**config.mk**
```make
export PLATFORM = asap7
export DESIGN_NAME = register_file_2r1w
export DESIGN_NICKNAME = d
export VERILOG_FILES = /design/src/rtl/register_file_pkg.sv /design/src/rtl/register_file_2r1w_clear_seq.sv /design/src/rtl/register_file_2r1w.sv
export SDC_FILE = /design/constraint.sdc
export NUM_CORES = 1
export LEC_CHECK = 0
export ABC_AREA = 1
export BUFFER_PORTS_ARGS = -buffer_cell BUFx2_ASAP7_75t_R
export CELL_PAD_IN_SITES_DETAIL_PLACEMENT = 1
export CELL_PAD_IN_SITES_GLOBAL_PLACEMENT = 2
export CORE_MARGIN = 1
export CORE_UTILIZATION = 30
export CORNER = BC
export DETAILED_ROUTE_END_ITERATION = 10
export PLACE_DENSITY = 0.73
export REMOVE_ABC_BUFFERS = 1
export SLEW_MARGIN = 20
export SYNTH_ARGS = -nofsm -noshare
export SYNTH_HDL_FRONTEND = slang
export SYNTH_SLANG_ARGS = --single-unit
```
**constraint.sdc**
```tcl
# times in ps, capacitances in fF
create_clock -name clk_i -period 325 [get_ports clk_i]
set_input_delay 16.25 -clock clk_i [delete_from_list [all_inputs] [get_ports clk_i]]
set_output_delay 16.25 -clock clk_i [all_outputs]
set_load 0.5 [all_outputs]
```
**src/rtl/register_file_pkg.sv**
```systemverilog
// Shared types and helpers for the 2-read/1-write register file and its clear sequencer.
package register_file_pkg;

    typedef enum logic [0:0] {
        RF_IDLE  = 1'b0,
        RF_CLEAR = 1'b1
    } rf_state_e;

    function automatic int rf_num_bytes(input int width);
        return width / 8;
    endfunction

endpackage

```
**src/rtl/register_file_2r1w_clear_seq.sv**
```systemverilog
// Bulk-clear sequencer: walks every entry once, ascending, and owns the array write port while busy.
module rf_clear_seq
    import register_file_pkg::*;
#(
    parameter int Depth = 5
) (
    input  logic             clk_i,
    input  logic             rst_i,
    input  logic             clear_i,
    output logic             busy_o,
    output logic             clr_we_o,
    output logic [Depth-1:0] clr_addr_o
);

    rf_state_e        state_q, state_d;
    logic [Depth-1:0] cnt_q, cnt_d;

    always_comb begin
        state_d    = state_q;
        cnt_d      = cnt_q;
        busy_o     = 1'b0;
        clr_we_o   = 1'b0;
        clr_addr_o = cnt_q;
        case (state_q)
            RF_IDLE: begin
                if (clear_i) begin
                    state_d = RF_CLEAR;
                    cnt_d   = '0;
                end
            end
            RF_CLEAR: begin
                // clear_i is deliberately not looked at here so a pulse cannot restart the walk
                busy_o   = 1'b1;
                clr_we_o = 1'b1;
                cnt_d    = cnt_q + Depth'(1);
                if (cnt_q == '1) begin
                    state_d = RF_IDLE;
                end
            end
            default: begin
                state_d = RF_CLEAR;
                cnt_d   = '0;
            end
        endcase
    end

    always_ff @(posedge clk_i) begin
        if (rst_i) begin
            state_q <= RF_CLEAR;
            cnt_q   <= '0;
        end else begin
            state_q <= state_d;
            cnt_q   <= cnt_d;
        end
    end

endmodule

```
**src/rtl/register_file_2r1w.sv**
```systemverilog
// Register file, 2**Depth x Width, one byte-enabled write port, two registered read ports with
// write-first bypass; contents are defined by the hardware clear sequence after reset.
module register_file_2r1w
    import register_file_pkg::*;
#(
    parameter int              Width      = 8,
    parameter int              Depth      = 5,
    parameter logic [Width-1:0] ResetValue = '0
) (
    input  logic                           clk_i,
    input  logic                           rst_i,
    input  logic                           cs_ni,
    input  logic                           clear_i,
    output logic                           busy_o,
    input  logic                           we_i,
    input  logic [rf_num_bytes(Width)-1:0] wbe_i,
    input  logic [Depth-1:0]               waddr_i,
    input  logic [Width-1:0]               wdata_i,
    input  logic                           oe_a_i,
    input  logic [Depth-1:0]               raddr_a_i,
    output logic [Width-1:0]               rdata_a_o,
    output logic                           rvalid_a_o,
    input  logic                           oe_b_i,
    input  logic [Depth-1:0]               raddr_b_i,
    output logic [Width-1:0]               rdata_b_o,
    output logic                           rvalid_b_o
);

    localparam int NumBytes = rf_num_bytes(Width);
    localparam int Entries  = 2 ** Depth;

    if (Width % 8 != 0) begin : g_width_check
        $error("register_file_2r1w: Width must be a multiple of 8");
    end

    logic             busy;
    logic             clr_we;
    logic [Depth-1:0] clr_addr;

    rf_clear_seq #(
        .Depth(Depth)
    ) u_clear_seq (
        .clk_i      (clk_i),
        .rst_i      (rst_i),
        .clear_i    (clear_i),
        .busy_o     (busy),
        .clr_we_o   (clr_we),
        .clr_addr_o (clr_addr)
    );

    assign busy_o = busy;

    logic [Width-1:0] mem_q [Entries];

    logic             user_we;
    logic             rd_a_acc, rd_b_acc;
    logic [Width-1:0] merged;
    logic             arr_we;
    logic [Depth-1:0] arr_addr;
    logic [Width-1:0] arr_wdata;
    logic [Width-1:0] word_a, word_b;
    logic [Width-1:0] rdata_a_q, rdata_a_d, rdata_b_q, rdata_b_d;
    logic             rvalid_a_q, rvalid_a_d, rvalid_b_q, rvalid_b_d;

    always_comb begin
        user_we  = !rst_i && !busy && !cs_ni && we_i;
        rd_a_acc = !busy && !cs_ni && oe_a_i;
        rd_b_acc = !busy && !cs_ni && oe_b_i;

        merged = '0;
        for (int k = 0; k < NumBytes; k++) begin
            merged[8*k +: 8] = wbe_i[k] ? wdata_i[8*k +: 8] : mem_q[waddr_i][8*k +: 8];
        end

        // The sequencer and user writes are mutually exclusive because user_we requires !busy
        arr_we    = clr_we || user_we;
        arr_addr  = clr_we ? clr_addr : waddr_i;
        arr_wdata = clr_we ? ResetValue : merged;

        word_a = (user_we && (raddr_a_i == waddr_i)) ? merged : mem_q[raddr_a_i];
        word_b = (user_we && (raddr_b_i == waddr_i)) ? merged : mem_q[raddr_b_i];

        rdata_a_d  = rd_a_acc ? word_a : rdata_a_q;
        rdata_b_d  = rd_b_acc ? word_b : rdata_b_q;
        rvalid_a_d = rd_a_acc;
        rvalid_b_d = rd_b_acc;
    end

    always_ff @(posedge clk_i) begin
        if (arr_we) begin
            mem_q[arr_addr] <= arr_wdata;
        end
    end

    always_ff @(posedge clk_i) begin
        if (rst_i) begin
            rdata_a_q  <= '0;
            rdata_b_q  <= '0;
            rvalid_a_q <= 1'b0;
            rvalid_b_q <= 1'b0;
        end else begin
            rdata_a_q  <= rdata_a_d;
            rdata_b_q  <= rdata_b_d;
            rvalid_a_q <= rvalid_a_d;
            rvalid_b_q <= rvalid_b_d;
        end
    end

    assign rdata_a_o  = rdata_a_q;
    assign rdata_b_o  = rdata_b_q;
    assign rvalid_a_o = rvalid_a_q;
    assign rvalid_b_o = rvalid_b_q;

endmodule

```
**asap7_excerpts/config.mk**
```make
# Excerpt of asap7/config.mk
# A value set with ?= is a default, which the design's own settings replace.
export DONT_USE_CELLS          = *x1p*_ASAP7* *xp*_ASAP7*
export DONT_USE_CELLS          += SDF* ICG*
export PLACE_DENSITY ?= 0.60
export MIN_ROUTING_LAYER       ?= M2
export MIN_CLK_ROUTING_LAYER   ?= M4
export MAX_ROUTING_LAYER       ?= M7
```
**asap7_excerpts/tech.lef**
```lef
# Excerpt of asap7/lef/asap7_tech_1x_201209.lef
LAYER M1
  TYPE ROUTING ;
  DIRECTION VERTICAL ;
  PITCH 0.036 ;
  WIDTH 0.018 ;
END M1
LAYER M2
  TYPE ROUTING ;
  DIRECTION HORIZONTAL ;
  WIDTH 0.018 ;
  PITCH 0.045 0.036 ;
END M2
LAYER M3
  TYPE ROUTING ;
  DIRECTION VERTICAL ;
  PITCH 0.036 ;
  WIDTH 0.018 ;
END M3
LAYER M4
  TYPE ROUTING ;
  DIRECTION HORIZONTAL ;
  PITCH 0.048 ;
  WIDTH 0.024 ;
END M4
LAYER M5
  TYPE ROUTING ;
  DIRECTION VERTICAL ;
  PITCH 0.048 ;
  WIDTH 0.024 ;
END M5
LAYER M6
  TYPE ROUTING ;
  DIRECTION HORIZONTAL ;
  PITCH 0.064 ;
  WIDTH 0.032 ;
END M6
LAYER M7
  TYPE ROUTING ;
  DIRECTION VERTICAL ;
  PITCH 0.064 ;
  WIDTH 0.032 ;
  TYPE ROUTING ;
  DIRECTION VERTICAL ;
END M7
# Excerpt of asap7/lef/asap7sc7p5t_28_R_1x_220121a.lef
SITE asap7sc7p5t
  CLASS CORE ;
  SIZE 0.054 BY 0.270 ;
END asap7sc7p5t
```
**asap7_excerpts/setRC.tcl**
```tcl
# Excerpt of asap7/setRC.tcl
# Resistance in kohm and capacitance in fF, per um of wire. Final timing uses extracted values instead.
set_layer_rc -layer M2 -resistance 4.62311E-02 -capacitance 1.84542E-01
set_layer_rc -layer M3 -resistance 3.63251E-02 -capacitance 1.53955E-01
set_layer_rc -layer M4 -resistance 2.03083E-02 -capacitance 1.89434E-01
set_layer_rc -layer M5 -resistance 1.93005E-02 -capacitance 1.71593E-01
set_layer_rc -layer M6 -resistance 1.18619E-02 -capacitance 1.76146E-01
set_layer_rc -layer M7 -resistance 1.25311E-02 -capacitance 1.47030E-01
set_wire_rc -signal -resistance 3.23151E-02 -capacitance 1.73323E-01
set_wire_rc -clock -resistance 5.13971E-02 -capacitance 1.44549E-01
```
**asap7_excerpts/cells.lib**
```liberty
/* Parts of the Liberty data used for synthesis and timing (excerpt, values as in the source).
   Cells: for some kinds of gate, the type with the most instances after synthesis of run 1. It also
   covers part of the worst setup path after layout of run 1. Delay tables are given for some arcs
   of that path, cut to the rows and columns near its slews and loads. Of an arc's conditions, only
   those that set its delay on the path are kept. Further tables are examples, with their first few
   index points only. All files have the units and conditions of the first. Other cells, attributes
   and tables are omitted. */
/* asap7/lib/NLDM/asap7sc7p5t_AO_RVT_FF_nldm_211120.lib.gz */
library (asap7sc7p5t_AO_RVT_FF_nldm_211120) {
  delay_model : table_lookup;
  capacitive_load_unit (1,ff);
  leakage_power_unit : "1pW";
  time_unit : "1ps";
  voltage_unit : "1V";
  input_threshold_pct_fall : 50;
  input_threshold_pct_rise : 50;
  nom_temperature : 0;
  nom_voltage : 0.77;
  output_threshold_pct_fall : 50;
  output_threshold_pct_rise : 50;
  slew_lower_threshold_pct_fall : 10;
  slew_lower_threshold_pct_rise : 10;
  slew_upper_threshold_pct_fall : 90;
  slew_upper_threshold_pct_rise : 90;
  operating_conditions (PVT_0P77V_0C) {
    process : 1;
    temperature : 0;
    voltage : 0.77;
  }
  lu_table_template (delay_template_7x7_x1) {
    variable_1 : input_net_transition;
    variable_2 : total_output_net_capacitance;
  }
  cell (AO21x1_ASAP7_75t_R) {
    area : 0.08748;
    leakage_power () {
      value : 82.0151;
    }
    pin (Y) {
      direction : output;
      function : "(A1 * A2) + (B)";
      max_capacitance : 46.08;
    }
    pin (A1) {
      direction : input;
      capacitance : 0.620008;
    }
    pin (A2) {
      direction : input;
      capacitance : 0.634173;
    }
    pin (B) {
      direction : input;
      capacitance : 0.634463;
    }
  }
  cell (AOI21x1_ASAP7_75t_R) {
    area : 0.11664;
    pin (Y) {
      direction : output;
      function : "(!A1 * !B) + (!A2 * !B)";
      max_capacitance : 23.04;
      timing () {
        related_pin : "A2";
        timing_sense : negative_unate;
        timing_type : combinational;
        cell_rise (delay_template_7x7_x1) {
          index_1 ("5, 10, 20, 40");
          index_2 ("0.36, 0.72, 1.44, 2.88");
          values ( \
            "6.61904, 7.57595, 9.43794, 13.1391", \
            "7.76555, 8.77546, 10.6628, 14.3608", \
            "9.39493, 10.5845, 12.7651, 16.7629", \
            "11.7534, 13.1869, 15.8286, 20.4805" \
          );
        }
      }
    }
    pin (A1) {
      direction : input;
      capacitance : 1.23979;
    }
    pin (A2) {
      direction : input;
      capacitance : 1.08977;
    }
    pin (B) {
      direction : input;
      capacitance : 1.24162;
    }
  }
}
/* asap7/lib/NLDM/asap7sc7p5t_INVBUF_RVT_FF_nldm_220122.lib.gz */
library (asap7sc7p5t_INVBUF_RVT_FF_nldm_211120) {
  lu_table_template (delay_template_7x7_x1) {
    variable_1 : input_net_transition;
    variable_2 : total_output_net_capacitance;
  }
  cell (BUFx3_ASAP7_75t_R) {
    area : 0.08748;
    pin (Y) {
      direction : output;
      function : "A";
      max_capacitance : 92.16;
      timing () {
        related_pin : "A";
        timing_sense : positive_unate;
        timing_type : combinational;
        cell_rise (delay_template_7x7_x1) {
          index_1 ("5, 10, 20, 40, 80, 160");
          index_2 ("5.76, 11.52, 23.04, 46.08");
          values ( \
            "16.1685, 21.4832, 31.7658, 52.1587", \
            "17.6644, 22.9715, 33.2555, 53.6453", \
            "20.3944, 25.6585, 35.9459, 56.3511", \
            "24.0605, 29.4169, 39.6587, 60.0748", \
            "28.8689, 34.2457, 44.549, 64.9698", \
            "35.0564, 40.4207, 50.6544, 71.1613" \
          );
        }
      }
    }
    pin (A) {
      direction : input;
      capacitance : 0.693513;
    }
  }
}
/* asap7/lib/NLDM/asap7sc7p5t_OA_RVT_FF_nldm_211120.lib.gz */
library (asap7sc7p5t_OA_RVT_FF_nldm_211120) {
  lu_table_template (delay_template_7x7_x1) {
    variable_1 : input_net_transition;
    variable_2 : total_output_net_capacitance;
  }
  cell (OAI21x1_ASAP7_75t_R) {
    area : 0.11664;
    leakage_power () {
      value : 91.5746;
    }
    pin (Y) {
      direction : output;
      function : "(!A1 * !A2) + (!B)";
      max_capacitance : 46.08;
      timing () {
        related_pin : "B";
        timing_sense : negative_unate;
        timing_type : combinational;
        when : "(!A1 * A2)";
        cell_fall (delay_template_7x7_x1) {
          index_1 ("10, 20, 40, 80");
          index_2 ("1.44, 2.88");
          values ( \
            "9.36725, 12.2977", \
            "11.7389, 15.2334", \
            "14.8063, 19.3571", \
            "18.5703, 24.6103" \
          );
        }
      }
    }
    pin (A1) {
      direction : input;
      capacitance : 1.23921;
    }
    pin (A2) {
      direction : input;
      capacitance : 1.07892;
    }
    pin (B) {
      direction : input;
      capacitance : 1.37889;
    }
  }
}
/* asap7/lib/NLDM/asap7sc7p5t_SIMPLE_RVT_FF_nldm_211120.lib.gz */
library (asap7sc7p5t_SIMPLE_RVT_FF_nldm_250407) {
  lu_table_template (delay_template_7x7) {
    variable_1 : input_net_transition;
    variable_2 : total_output_net_capacitance;
  }
  cell (NAND2x1_ASAP7_75t_R) {
    area : 0.08748;
    cell_leakage_power : 73.0228;
    leakage_power () {
      value : 73.0228;
    }
    pin (Y) {
      direction : output;
      function : "(!A) + (!B)";
      max_capacitance : 46.08;
      timing () {
        related_pin : "A";
        timing_sense : negative_unate;
        timing_type : combinational;
        cell_fall (delay_template_7x7) {
          index_1 ("5, 10, 20, 40");
          index_2 ("0.72, 1.44, 2.88");
          values ( \
            "5.66927, 7.16922, 10.1039", \
            "6.52672, 8.19198, 11.166", \
            "7.63134, 9.55224, 12.9468", \
            "8.94421, 11.3913, 15.4823" \
          );
        }
      }
    }
    pin (A) {
      direction : input;
      capacitance : 1.07898;
    }
    pin (B) {
      direction : input;
      capacitance : 1.08055;
    }
  }
  cell (NOR2x1_ASAP7_75t_R) {
    area : 0.08748;
    cell_leakage_power : 45.8729;
    leakage_power () {
      value : 45.8729;
    }
    pin (Y) {
      direction : output;
      function : "(!A * !B)";
      max_capacitance : 46.08;
    }
    pin (A) {
      direction : input;
      capacitance : 1.08944;
    }
    pin (B) {
      direction : input;
      capacitance : 1.10419;
    }
  }
  cell (XOR2x1_ASAP7_75t_R) {
    area : 0.17496;
    pin (Y) {
      direction : output;
      function : "(A * !B) + (!A * B)";
      max_capacitance : 46.08;
      timing () {
        related_pin : "A";
        timing_sense : positive_unate;
        timing_type : combinational;
        when : "!B";
        cell_rise (delay_template_7x7) {
          index_1 ("20, 40");
          index_2 ("0.72, 1.44, 2.88");
          values ( \
            "16.7442, 18.8103, 22.7048", \
            "19.9929, 22.0426, 25.8974" \
          );
        }
      }
    }
    pin (A) {
      direction : input;
      capacitance : 1.70045;
    }
    pin (B) {
      direction : input;
      capacitance : 1.69692;
    }
  }
}
/* asap7/lib/NLDM/asap7sc7p5t_SEQ_RVT_FF_nldm_220123.lib */
library (asap7sc7p5t_SEQ_RVT_FF_nldm_220123) {
  lu_table_template (delay_template_7x7) {
    variable_1 : input_net_transition;
    variable_2 : total_output_net_capacitance;
  }
  power_lut_template (passive_power_template_7x1) {
    variable_1 : input_transition_time;
  }
  cell (DFFHQNx1_ASAP7_75t_R) {
    area : 0.2916;
    leakage_power () {
      value : 150.698;
    }
    pin (QN) {
      direction : output;
      function : "IQN";
      max_capacitance : 46.08;
      timing () {
        related_pin : "CLK";
        timing_sense : non_unate;
        timing_type : rising_edge;
        cell_rise (delay_template_7x7) {
          index_1 ("10, 20");
          index_2 ("5.76, 11.52, 23.04");
          values ( \
            "53.2093, 69.1807, 99.5755", \
            "55.7888, 71.7458, 102.15" \
          );
        }
      }
    }
    pin (CLK) {
      direction : input;
      capacitance : 0.52201;
      internal_power () {
        when : "(!D * !QN)";
        fall_power (passive_power_template_7x1) {
          index_1 ("5, 10, 20");
          values ( \
            "0.729938, 0.724046, 0.718802" \
          );
        }
      }
    }
    pin (D) {
      direction : input;
      capacitance : 0.62135;
    }
    ff (IQN,IQNN) {
      clocked_on : "CLK";
      next_state : "!D";
    }
  }
}
```
---- Use of the excerpt's cells after synthesis of run 1 ----
instances and area
  cell              count  area of all instances (um^2)
  NOR2x1            386    33.767
  AO21x1            378    33.067
  AOI21x1           345    40.241
  DFFHQNx1          280    81.648
  NAND2x1           199    17.409
  OAI21x1           191    22.278
  BUFx3             50     4.374
  XOR2x1            2      0.350
  other types (23)  768    76.589
  total             2599   309.723

---- Cell delays on the worst setup path of the routed design of run 1 ----
Extracted parasitics: loads include the wires, and delays are computed at the effective capacitance, not at the whole load.
start of the path
  path type ............................... flip-flop to flip-flop
  clock arrival at the launching flip-flop .. 68.9 ps
arc by arc
  cell      arc        edges         input wire delay (ps)  slew at the input (ps)  fanout  load capacitance (fF)  arc delay (ps)  arrival at the output (ps)
  DFFHQNx1  CLK -> QN  rise -> rise  0.0                    16.3                    14      13.64                  75.3            144.3
  BUFx3     A -> Y     rise -> rise  2.3                    91.1                    5       7.54                   30.9            177.5
  NOR2x2    A -> Y     rise -> fall  1.3                    21.0                    1       2.22                   12.1            190.9
  NOR2x2    A -> Y     fall -> rise  0.2                    13.9                    7       7.98                   17.3            208.4
  XOR2x1    A -> Y     rise -> rise  0.6                    28.1                    1       1.15                   19.3            228.3
  NAND2x1   A -> Y     rise -> fall  0.1                    19.0                    1       1.39                   9.2             237.6
  NOR2x1    A -> Y     fall -> rise  0.2                    11.9                    2       1.53                   10.6            248.4
  BUFx3     A -> Y     rise -> rise  0.1                    14.0                    11      19.58                  29.5            278.0
  AOI21x1   B -> Y     rise -> fall  1.2                    45.5                    1       2.16                   15.8            295.0
  AOI21x1   A2 -> Y    fall -> rise  0.4                    23.8                    1       2.15                   15.3            310.7
  OAI21x1   B -> Y     rise -> fall  0.3                    35.9                    1       1.81                   15.2            326.2
  AOI21x1   A2 -> Y    fall -> rise  0.3                    19.3                    1       0.63                   10.2            336.7
  BUFx2     A -> Y     rise -> rise  0.0                    18.2                    1       0.70                   15.4            352.2
at the end point
  arrival ................................. 352.2 ps
  data required time ...................... 385.5 ps
  path slack .............................. 33.2 ps

==> results by group, run 1 <==
Detailed routing
  • DR vias/cell: 8.63
  • Number of DRC violations after detailed routing: 0
  • Routed length on M3: 5330 um
  • Average detailed-routed wire length per instance: 3.69 um
  • Total routed wire length on the M2 layer: 4190 um
  • Vias after detailed routing: 24.8k
  • Number of detailed-routing iterations run before antenna repair: 4
  • DR WL M4: 872 um
  • Number of nets with antenna violations after detailed routing: 0
  • WL final: 10600 um
  • Drt initial violations: 340

Critical path
  • Type of the worst setup path: flop to flop
  • Endpoint of the most critical register-to-register path: rdata_b_o[5]
  • Crit path top cell by count: AOI21x1
  • Type of destination of the critical path: flop
  • Critical Path Start Type: flop
  • Crit path required time: 385 ps
  • Launching point of the worst reg2reg path: u_clear_seq.state_q
  • Worst-case register-to-register setup slack: 33 ps
  • Maximum fanout along the worst path: 14
  • Capture point of the worst path: rdata_b_o[5]
  • Slowest library cell on the worst path: DFFHQNx1
  • Arrival time at the worst endpoint: 352 ps
  • Critical path cell sequence: BUFx3 -> NOR2x2 -> NOR2x2 -> XOR2x1 -> NAND2x1 -> NOR2x1 -> BUFx3 -> AOI21x1 -> AOI21x1 -> OAI21x1 -> AOI21x1 -> BUFx2
  • Number of cells on the worst reg-to-reg path: 12
  • Start point of the critical path: u_clear_seq.state_q
  • CP peak stage delay: 75 ps

Synthesis
  • Top cell type's share of synthesized area: 26.4%
  • Avg Synthesized Cell Area: 0.119 um^2
  • Synth unique cells: 31
  • Cell type with the highest aggregate area in the netlist: DFFHQNx1
  • Top post-synthesis cells by area: DFFHQNx1 26%, AOI21x1 13%, NOR2x1 11%
  • Post-Synthesis Cells: 2599
  • Register area share after synthesis: 26.4%
  • Cell Area, Synth: 310 um^2
  • Register bit count reported by yosys: 280
  • Yosys warnings: 1

Clock tree
  • Number of buffers created by CTS: 18
  • Clock tree from TritonCTS: done
  • Clock insertion delay at the later pin of the skew report: 71 ps
  • Cell chosen for the clock root: BUFx8
  • Clock slew seen by the registers of the worst setup and hold paths: 17 ps
  • Number of sinks handled by clock tree synthesis: 280
  • H-tree depth: 1
  • Number of buffers inserted to repair setup after CTS: 0
  • Number of buffers on the longest clock path: 3

Final layout
  • Area overhead of the layout relative to synthesis: 3.94%
  • Number of fillers in the final layout: 5655
  • Leading cell types in the layout, fill and taps excluded: 386 x NOR2x1, 378 x AO21x1, 345 x AOI21x1
  • Finished Layout Cells: 2871
  • Antenna diode count: 0
  • Most frequent standard cell in the layout excluding fill and tap cells: NOR2x1
  • Proportion of layout cells with a drive suffix above 1: 23.7%
  • Total non-filler cell area in the finished layout: 322 um^2
  • Final net count: 2594

Placement
  • Final GP Congestion: 0.608
  • Final HPWL DP: 7370 um
  • Number of port buffers: 49
  • Placed cell area: 313 um^2
  • Total placed cells including tap cells: 2828

Worst hold path
  • HP Class: input port to flop

STA
  • Final count of hold timing violations: 0
  • Setup-violating endpoint count in the final report: 0
  • Number of pins exceeding their max-slew limit in the final report: 0
  • Slew Limit Headroom: 40.2%
  • Fmax: 3430 MHz
  • Slew at the pin closest to its max-slew limit: 191 ps
  • Min Hold Slack: 3.41 ps
  • Share of the clock period used by the worst path: 89.8%
  • Final min period: 292 ps
  • Unrepaired setup endpoints after global routing: false
  • Clk_skew: 8.20 ps

Floorplan
  • Width of the die: 34.1 um
  • Die height: 34.1 um
  • Floorplan Core Area: 1020 um^2
  • Top-level I/O count: 50
  • Die Footprint: 1160 um^2
  • Initial core utilization: 30.3%
  • Number of cell rows: 118

Global route
  • Total congestion overflow after global routing: 0
  • Wire length of the first global-routing pass: 14900 um
  • Largest net degree at the start of global routing: 56
  • Vias in the first global route: 22.1k
  • Combined global-route utilization of all metal layers: 10.7%

Pwr
  • Maximum VDD drop: 4.61 mV
  • Leakage power of the design: 194 nW
  • Cell area power density: 11400 nW/um^2

Status
  • Status: complete, no violations

Flow run
  • Number of max-cap violations: 0
## registers in the layout, indices dropped and copies added, names as in the netlist
signal and cells:
mem_q 256, rdata_a_o 8, rdata_b_o 8, u_clear_seq.clr_addr_o 5
rvalid_a_o 1, rvalid_b_o 1, u_clear_seq.state_q 1
## layer usage
metal	global-route usage [%]	share of wire [%]	vias to the layer above
M4	1.64	8.2	120
M1	-	-	8736
M2	25.6	40	14448
M7	0	0	-
M5	1.52	2.0	0
M6	0	0	0
M3	22.8	50	1462
## critical path: cells and delay by family (launching register included)
kind / cells / cell delay, ps
compound gates: 4 / 56
buf+inv: 3 / 76
simple gates: 4 / 49
xor+xnor: 1 / 19
flops: 1 / 75
## cell usage after synthesis, drive strengths merged
cell      n
AND4      1
OR3       2
OA21     56
XOR2      2
AOI211   66
DFFHQN  280
NAND2   199
INV     103
NAND3     3
AND2    143
AO21    558
AO221     7
OAI21   191
AOI21   345
OA211     3
NOR2    391
BUF     229
AND3     20
## how the worst min path moves through the flow
stage	from	endpoint	slack [ps]	cells after the start
after global routing	wdata_i[5]	mem_q[20][5]	3	5
final	clear_i	u_clear_seq.clr_addr_o[0]	3	5
after floorplan	rst_i	rdata_a_o[0]	11	1
after detailed placement	oe_b_i	rvalid_b_o	38	2
after global placement	oe_b_i	rvalid_b_o	39	2
after CTS	wbe_i	mem_q[20][5]	0.2	4
## cell families after synthesis
logic type | after synthesis | share of synthesized area, %
compound gates | 1226 | 42.8
simple gates | 759 | 22.2
buf+inv | 332 | 8.49
flops | 280 | 26.4
xor+xnor | 2 | 0.113
## through the flow
stage / util (%) / setup TNS, ps / setup slack (ps) / total power [mW]
finish: 31.5 / 0 / 33.2 / 3.67
global route: 31.5 / 0 / 25.4 / 3.74
CTS: 31.5 / 0 / 39.7 / 3.66
detailed placement: 30.6 / 0 / 37.1 / 2.45
global placement: 30.6 / 0 / 38.2 / 2.44
floorplan: - / -1387 / -182 / 2.22
## cell type report
type,instances,area (um^2),share of cell area (%)
sequential,280,81.6,25.4
clock buffer,25,7.76,2.41
clock inverter,7,0.671,0.208
multi-input combinational,1987,202,62.7
tap,296,8.63,2.68
timing repair buffer,173,16.5,5.14
inverter,103,4.90,1.52
## report_power, final
group	switching [mW]	internal, mW
clock	0.548	0.699
sequential	0.123	1.43
combinational	0.497	0.369
## repair_timing
action | 4_1_cts | 5_1_grt
hold buffers | 11 | 0
gates resized for setup | 0 | 0
hold endpoints to repair | 23 | 0
(Power assumes the default switching activity.)
==> run 2, diff against run 1 <==
Clock period 325 ps to 351 ps, I/O delays scaled along.
==> results by group, run 2 (same netlist as run 1, synthesis figures left out) <==
Status
  • Status: complete, no violations

Clock tree
  • Clock tree from TritonCTS: done
  • Clock slew seen by the registers of the worst setup and hold paths: 14 ps
  • Number of buffers inserted to repair setup after CTS: 0
  • Number of buffers created by CTS: 19
  • Number of buffers on the longest clock path: 3
  • Clock insertion delay at the later pin of the skew report: 70 ps
  • Number of sinks handled by clock tree synthesis: 280
  • Cell chosen for the clock root: BUFx8
  • H-tree depth: 1

STA
  • Post-layout worst setup margin: 55.8 ps
  • Slew at the pin closest to its max-slew limit: 154 ps
  • Setup-violating endpoint count in the final report: 0
  • Final TNS setup: 0 ps
  • Slew Limit Headroom: 51.8%
  • Final count of hold timing violations: 0
  • Clk_skew: 7.58 ps
  • Share of the clock period used by the worst path: 84.1%
  • Fmax: 3390 MHz
  • Final min period: 295 ps
  • Number of pins exceeding their max-slew limit in the final report: 0
  • Unrepaired setup endpoints after global routing: false

Detailed routing
  • DR vias/cell: 8.57
  • Vias after detailed routing: 24.4k
  • Routed length on M3: 5140 um
  • Total routed wire length on the M2 layer: 4170 um
  • Number of detailed-routing iterations run before antenna repair: 4
  • Number of DRC violations after detailed routing: 0
  • DR WL M4: 930 um
  • Average detailed-routed wire length per instance: 3.67 um
  • Drt initial violations: 388
  • Number of nets with antenna violations after detailed routing: 0
  • WL final: 10500 um

Floorplan
  • Floorplan Core Area: 1020 um^2
  • Die height: 34.1 um
  • Die Footprint: 1160 um^2
  • Number of cell rows: 118
  • Top-level I/O count: 50
  • Initial core utilization: 30.3%
  • Width of the die: 34.1 um

Critical path
  • Dominant delay contributor by cell family on the critical path: simple AND/OR/NAND/NOR gates
  • Critical path cell sequence: BUFx3 -> NOR2x1 -> NOR2x2 -> NAND2x1 -> AOI21x1 -> NAND2x1 -> NOR2x1 -> INVx1 -> OAI21x1 -> AOI21x1
  • Type of destination of the critical path: flop
  • Worst path bufs/invs: 2
  • Slowest library cell on the worst path: INVx1
  • CP peak stage delay: 45 ps
  • Critical Path Start Type: flop
  • Arrival time at the worst endpoint: 349 ps
  • Type of the worst setup path: flop to flop
  • Maximum fanout along the worst path: 25
  • Crit path required time: 405 ps

Pwr
  • Maximum VDD drop: 3.84 mV
  • Cell area power density: 10400 nW/um^2
  • Leakage power of the design: 191 nW

Global route
  • Vias in the first global route: 21.8k
  • Total congestion overflow after global routing: 0
  • Wire length of the first global-routing pass: 14700 um
  • Largest net degree at the start of global routing: 52
  • Combined global-route utilization of all metal layers: 10.5%

Final layout
  • Most frequent standard cell in the layout excluding fill and tap cells: NOR2x1
  • Antenna diode count: 0
  • Area overhead of the layout relative to synthesis: 2.81%
  • Total non-filler cell area in the finished layout: 318 um^2
  • Final net count: 2573
  • Proportion of layout cells with a drive suffix above 1: 23.0%
  • Flip-flop count of the largest register after layout: 256
  • Leading cell types in the layout, fill and taps excluded: 386 x NOR2x1, 378 x AO21x1, 345 x AOI21x1
  • Largest register by flop count: mem_q

Placement
  • Final GP Congestion: 0.620
  • Number of port buffers: 49
  • Final HPWL DP: 7160 um
  • Placed cell area: 310 um^2
  • Worst slack at placement: 33.8 ps

Flow run
  • Number of max-cap violations: 0

Worst hold path
  • HP Class: input port to flop
## run 2: cell types whose count changed in the layout (fill, tap and decap cells not counted), sizes merged
cell / previous run / this run
BUF: 198 / 180
INV: 110 / 106
## run 2: area by class of cell
class,count,area [um^2]
tap,296,8.63
clock buffer,29,7.32
fill,5602,704
timing repair buffer,151,13.8
clock inverter,3,0.292
inverter,103,4.90
sequential,280,81.6
multi-input combinational,1987,202
## run 2: power breakdown
| group | switching [mW] | internal (mW) | total, mW |
|---|---|---|---|
| registers | 0.116 | 1.33 | 1.44 |
| logic | 0.457 | 0.336 | 0.793 |
| clock network | 0.481 | 0.584 | 1.06 |
## run 2: metal layers
layer | vias up | GRT usage [%] | part of all wire [%]
M3 | 1407 | 22.0 | 49
M1 | 8692 | - | -
M6 | 0 | 0 | 0
M7 | - | 0 | 0
M4 | 132 | 2.34 | 8.9
M2 | 14197 | 25.1 | 40
M5 | 0 | 1.41 | 2.0
## run 2: path summary, 6_finish.rpt
kind	slack, ps	cells after the start	from	endpoint
hold / removal	7	5	clear_i	u_clear_seq.clr_addr_o[0]
setup reg to reg	56	10	u_clear_seq.state_q	rdata_a_o[6]
setup / recovery	56	10	u_clear_seq.state_q	rdata_a_o[6]
hold reg to reg	46	2	rdata_b_o[0]	rdata_b_o[0]
## run 2: worst register-to-register path, delay by kind of cell, from the launching register on
kind,cells,stage delay [ps]
AOI/OAI and AO/OA,3,34
and+or+nand+nor,5,128
buffers and inverters,2,85
DFF,1,35
## run 2: metrics by stage
| stage | util [%] | cells | total power [mW] | hold WS (ps) |
|---|---|---|---|---|
| global route | 31.2 | 2849 | 3.37 | 4.14 |
| floorplan | - | 2370 | 2.06 | 12.3 |
| finish | 31.2 | 2849 | 3.30 | 6.54 |
| CTS | 31.2 | 2849 | 3.30 | 1.50 |
| global placement | 30.3 | 2804 | 2.26 | 40.6 |
| detailed placement | 30.3 | 2804 | 2.27 | 39.8 |
## run 2: timing repair
item                      in CTS  in global routing
hold buffers                  13                  0
gates resized for setup        0                  0
hold endpoints to repair      20                  0
==> run 3, diff against run 2 <==
Settings changed: ABC_AREA 1 to 0, PLACE_DENSITY 0.73 to 0.76.
Clock period 351 ps to 265 ps, I/O delays scaled along.
==> results by group, run 3 <==
Status
  • Status: complete, no violations

Detailed routing
  • Number of nets with antenna violations after detailed routing: 0
  • DR vias/cell: 8.76
  • WL final: 9970 um
  • Number of detailed-routing iterations run before antenna repair: 4
  • Number of DRC violations after detailed routing: 0
  • Drt initial violations: 681
  • Average detailed-routed wire length per instance: 3.64 um
  • Vias after detailed routing: 24.0k

Critical path
  • Crit path required time: 324 ps
  • Type of the worst setup path: flop to flop
  • Arrival time at the worst endpoint: 318 ps
  • Critical Path Start Type: flop
  • Maximum fanout along the worst path: 16
  • Type of destination of the critical path: flop

Synthesis
  • Register area share after synthesis: 29.1%
  • Yosys warnings: 1
  • Register bit count reported by yosys: 280
  • Top-count cell post-synth: NAND2x1
  • Synth unique cells: 36
  • Cell Area, Synth: 281 um^2
  • Post-Synthesis Cells: 2424
  • Top cell type's share of synthesized area: 29.1%
  • Most common library cells after synthesis: 634 x NAND2x1, 361 x OA211x2, 284 x OA21x2
  • Cell type with the highest aggregate area in the netlist: DFFHQNx1
  • Avg Synthesized Cell Area: 0.116 um^2
  • Share of synthesized registers carrying an async set or reset: 0%
  • Top post-synthesis cells by area: DFFHQNx1 29%, NAND2x1 20%, OA211x2 15%
  • Most frequently used flop master after synthesis: DFFHQNx1

Final layout
  • Leading cell types in the layout, fill and taps excluded: 634 x NAND2x1, 361 x OA211x2, 284 x OA21x2
  • Total non-filler cell area in the finished layout: 301 um^2
  • Proportion of layout cells with a drive suffix above 1: 41.5%
  • Final net count: 2474
  • Antenna diode count: 0
  • Flip-flop count of the largest register after layout: 256
  • Number of fillers in the final layout: 5230
  • Largest register by flop count: mem_q
  • Area overhead of the layout relative to synthesis: 7.05%
  • Most frequent standard cell in the layout excluding fill and tap cells: NAND2x1

Pwr
  • Power Internal: 3.43 mW
  • Cell area power density: 16500 nW/um^2
  • Leakage power of the design: 212 nW
  • Net Sw Frac: 30.7%
  • Clock group share of total power: 27.1%
  • Maximum VDD drop: 5.92 mV
  • Post-route total power: 4.95 mW
  • Sequential power share: 44.9%
  • Combinational share of power: 28.0%
  • Switching power: 1.52 mW

Clock tree
  • H-tree depth: 1
  • Number of buffers on the longest clock path: 3
  • Number of buffers inserted to repair setup after CTS: 0
  • Number of sinks handled by clock tree synthesis: 280
  • Number of buffers created by CTS: 18
  • Clock slew seen by the registers of the worst setup and hold paths: 13 ps
  • Clock tree from TritonCTS: done
  • Cell chosen for the clock root: BUFx8
  • Clock insertion delay at the later pin of the skew report: 71 ps

Worst hold path
  • HP Class: input port to flop

Placement
  • Final HPWL DP: 7300 um
  • Number of port buffers: 49
  • Placed cell area: 293 um^2
  • Final GP Congestion: 0.635

STA
  • Final min period: 258 ps
  • Unrepaired setup endpoints after global routing: false
  • Fmax: 3870 MHz
  • Slew Limit Headroom: 73.2%
  • Number of pins exceeding their max-slew limit in the final report: 0
  • Clk_skew: 8.44 ps
  • Final count of hold timing violations: 0
  • Slew at the pin closest to its max-slew limit: 85.8 ps
  • Setup-violating endpoint count in the final report: 0
  • Share of the clock period used by the worst path: 97.4%

Floorplan
  • Die Footprint: 1060 um^2
  • Number of cell rows: 113
  • Top-level I/O count: 50
  • Width of the die: 32.6 um
  • Die height: 32.6 um
  • Floorplan Core Area: 933 um^2
  • Initial core utilization: 30.1%

Global route
  • Wire length of the first global-routing pass: 13900 um
  • Vias in the first global route: 20.9k
  • Combined global-route utilization of all metal layers: 10.8%
  • Largest net degree at the start of global routing: 42
  • Total congestion overflow after global routing: 0

Flow run
  • Number of max-cap violations: 0
run 3: cell types whose count changed after synthesis, sizes merged, moves of 66 or more:
| cell | delta |
|---|---|
| NOR2 | -365 |
| AOI21 | -338 |
| AND2 | -107 |
| AOI211 | -66 |
| AO21 | -502 |
| NAND2 | +437 |
| OAI21 | -189 |
| OR3 | +132 |
| OA21 | +228 |
| OA211 | +358 |
| INV | +81 |
run 3: per-layer routing:
metal | global-route usage (%) | routed length, um
M2 | 24.8 | 3750
M3 | 23.0 | 4980
M4 | 2.56 | 983
M5 | 1.74 | 249
M6 | 0 | 0
M7 | 0.0729 | 7
run 3: what timing repair did:
| action | 4_1_cts | 5_1_grt |
|---|---|---|
| hold buffers | 13 | 0 |
| setup endpoints to repair | 0 | 0 |
| hold endpoints to repair | 22 | 0 |
| resized for setup | 0 | 0 |
run 3: logic make-up (layout without fill, tap and decap cells):
kind of cell    after synthesis  in the layout  share of synthesized area (%)
flops                       280            280                           29.1
compound gates              769            769                           30.5
buf+inv                     426            455                           10.2
xor+xnor                      5              5                          0.285
simple gates                944            944                           29.9
run 3: area by class of cell:
type                       count  area, um^2  share of cell area [%]
timing repair buffer         241        25.0                    8.33
inverter                     184        8.08                    2.69
multi-input combinational   1718         171                    56.7
clock buffer                  27        6.78                    2.25
clock inverter                 3       0.321                   0.107
sequential                   280        81.6                    27.1
tap                          283        8.25                    2.74
run 3: path summary, 6_finish.rpt:
path	cells past startpoint	from	endpoint	slack, ps
max reg2reg	8	u_clear_seq.state_q	mem_q[14][2]	7
min	5	rst_i	u_clear_seq.clr_addr_o[1]	2
min reg2reg	2	mem_q[12][1]	mem_q[12][1]	45
max	8	u_clear_seq.state_q	mem_q[14][2]	7
run 3: power groups by stage:
stage	clock network [mW]	registers, mW	logic, mW
final	1.34	2.22	1.39
after global routing	1.39	2.24	1.43
after CTS	1.35	2.22	1.37
after detailed placement	0	2.28	1.36
after global placement	0	2.27	1.34
after floorplan	0	2.24	1.02
run 3: critical path: stages, from the launching register on:
cell	delay [ps]
DFFHQNx1	48
BUFx6f	24
NAND2x1	21
NAND2x1	14
OR3x1	39
OR4x1	34
BUFx6f	17
NAND2x1	16
OA21x2	17
run 3: through the flow:
step,utilization [%],TNS (ps),hold WS (ps),std cells,setup slack (ps)
final,32.3,0,1.71,2736,6.79
after global routing,32.3,0,1.67,2736,5.29
after CTS,32.3,0,0.583,2736,13.1
after detailed placement,31.4,-4.13,44.9,2693,-3.36
after global placement,31.4,-30.6,45.0,2693,-3.65
after floorplan,-,-8111,7.98,2182,-38.5
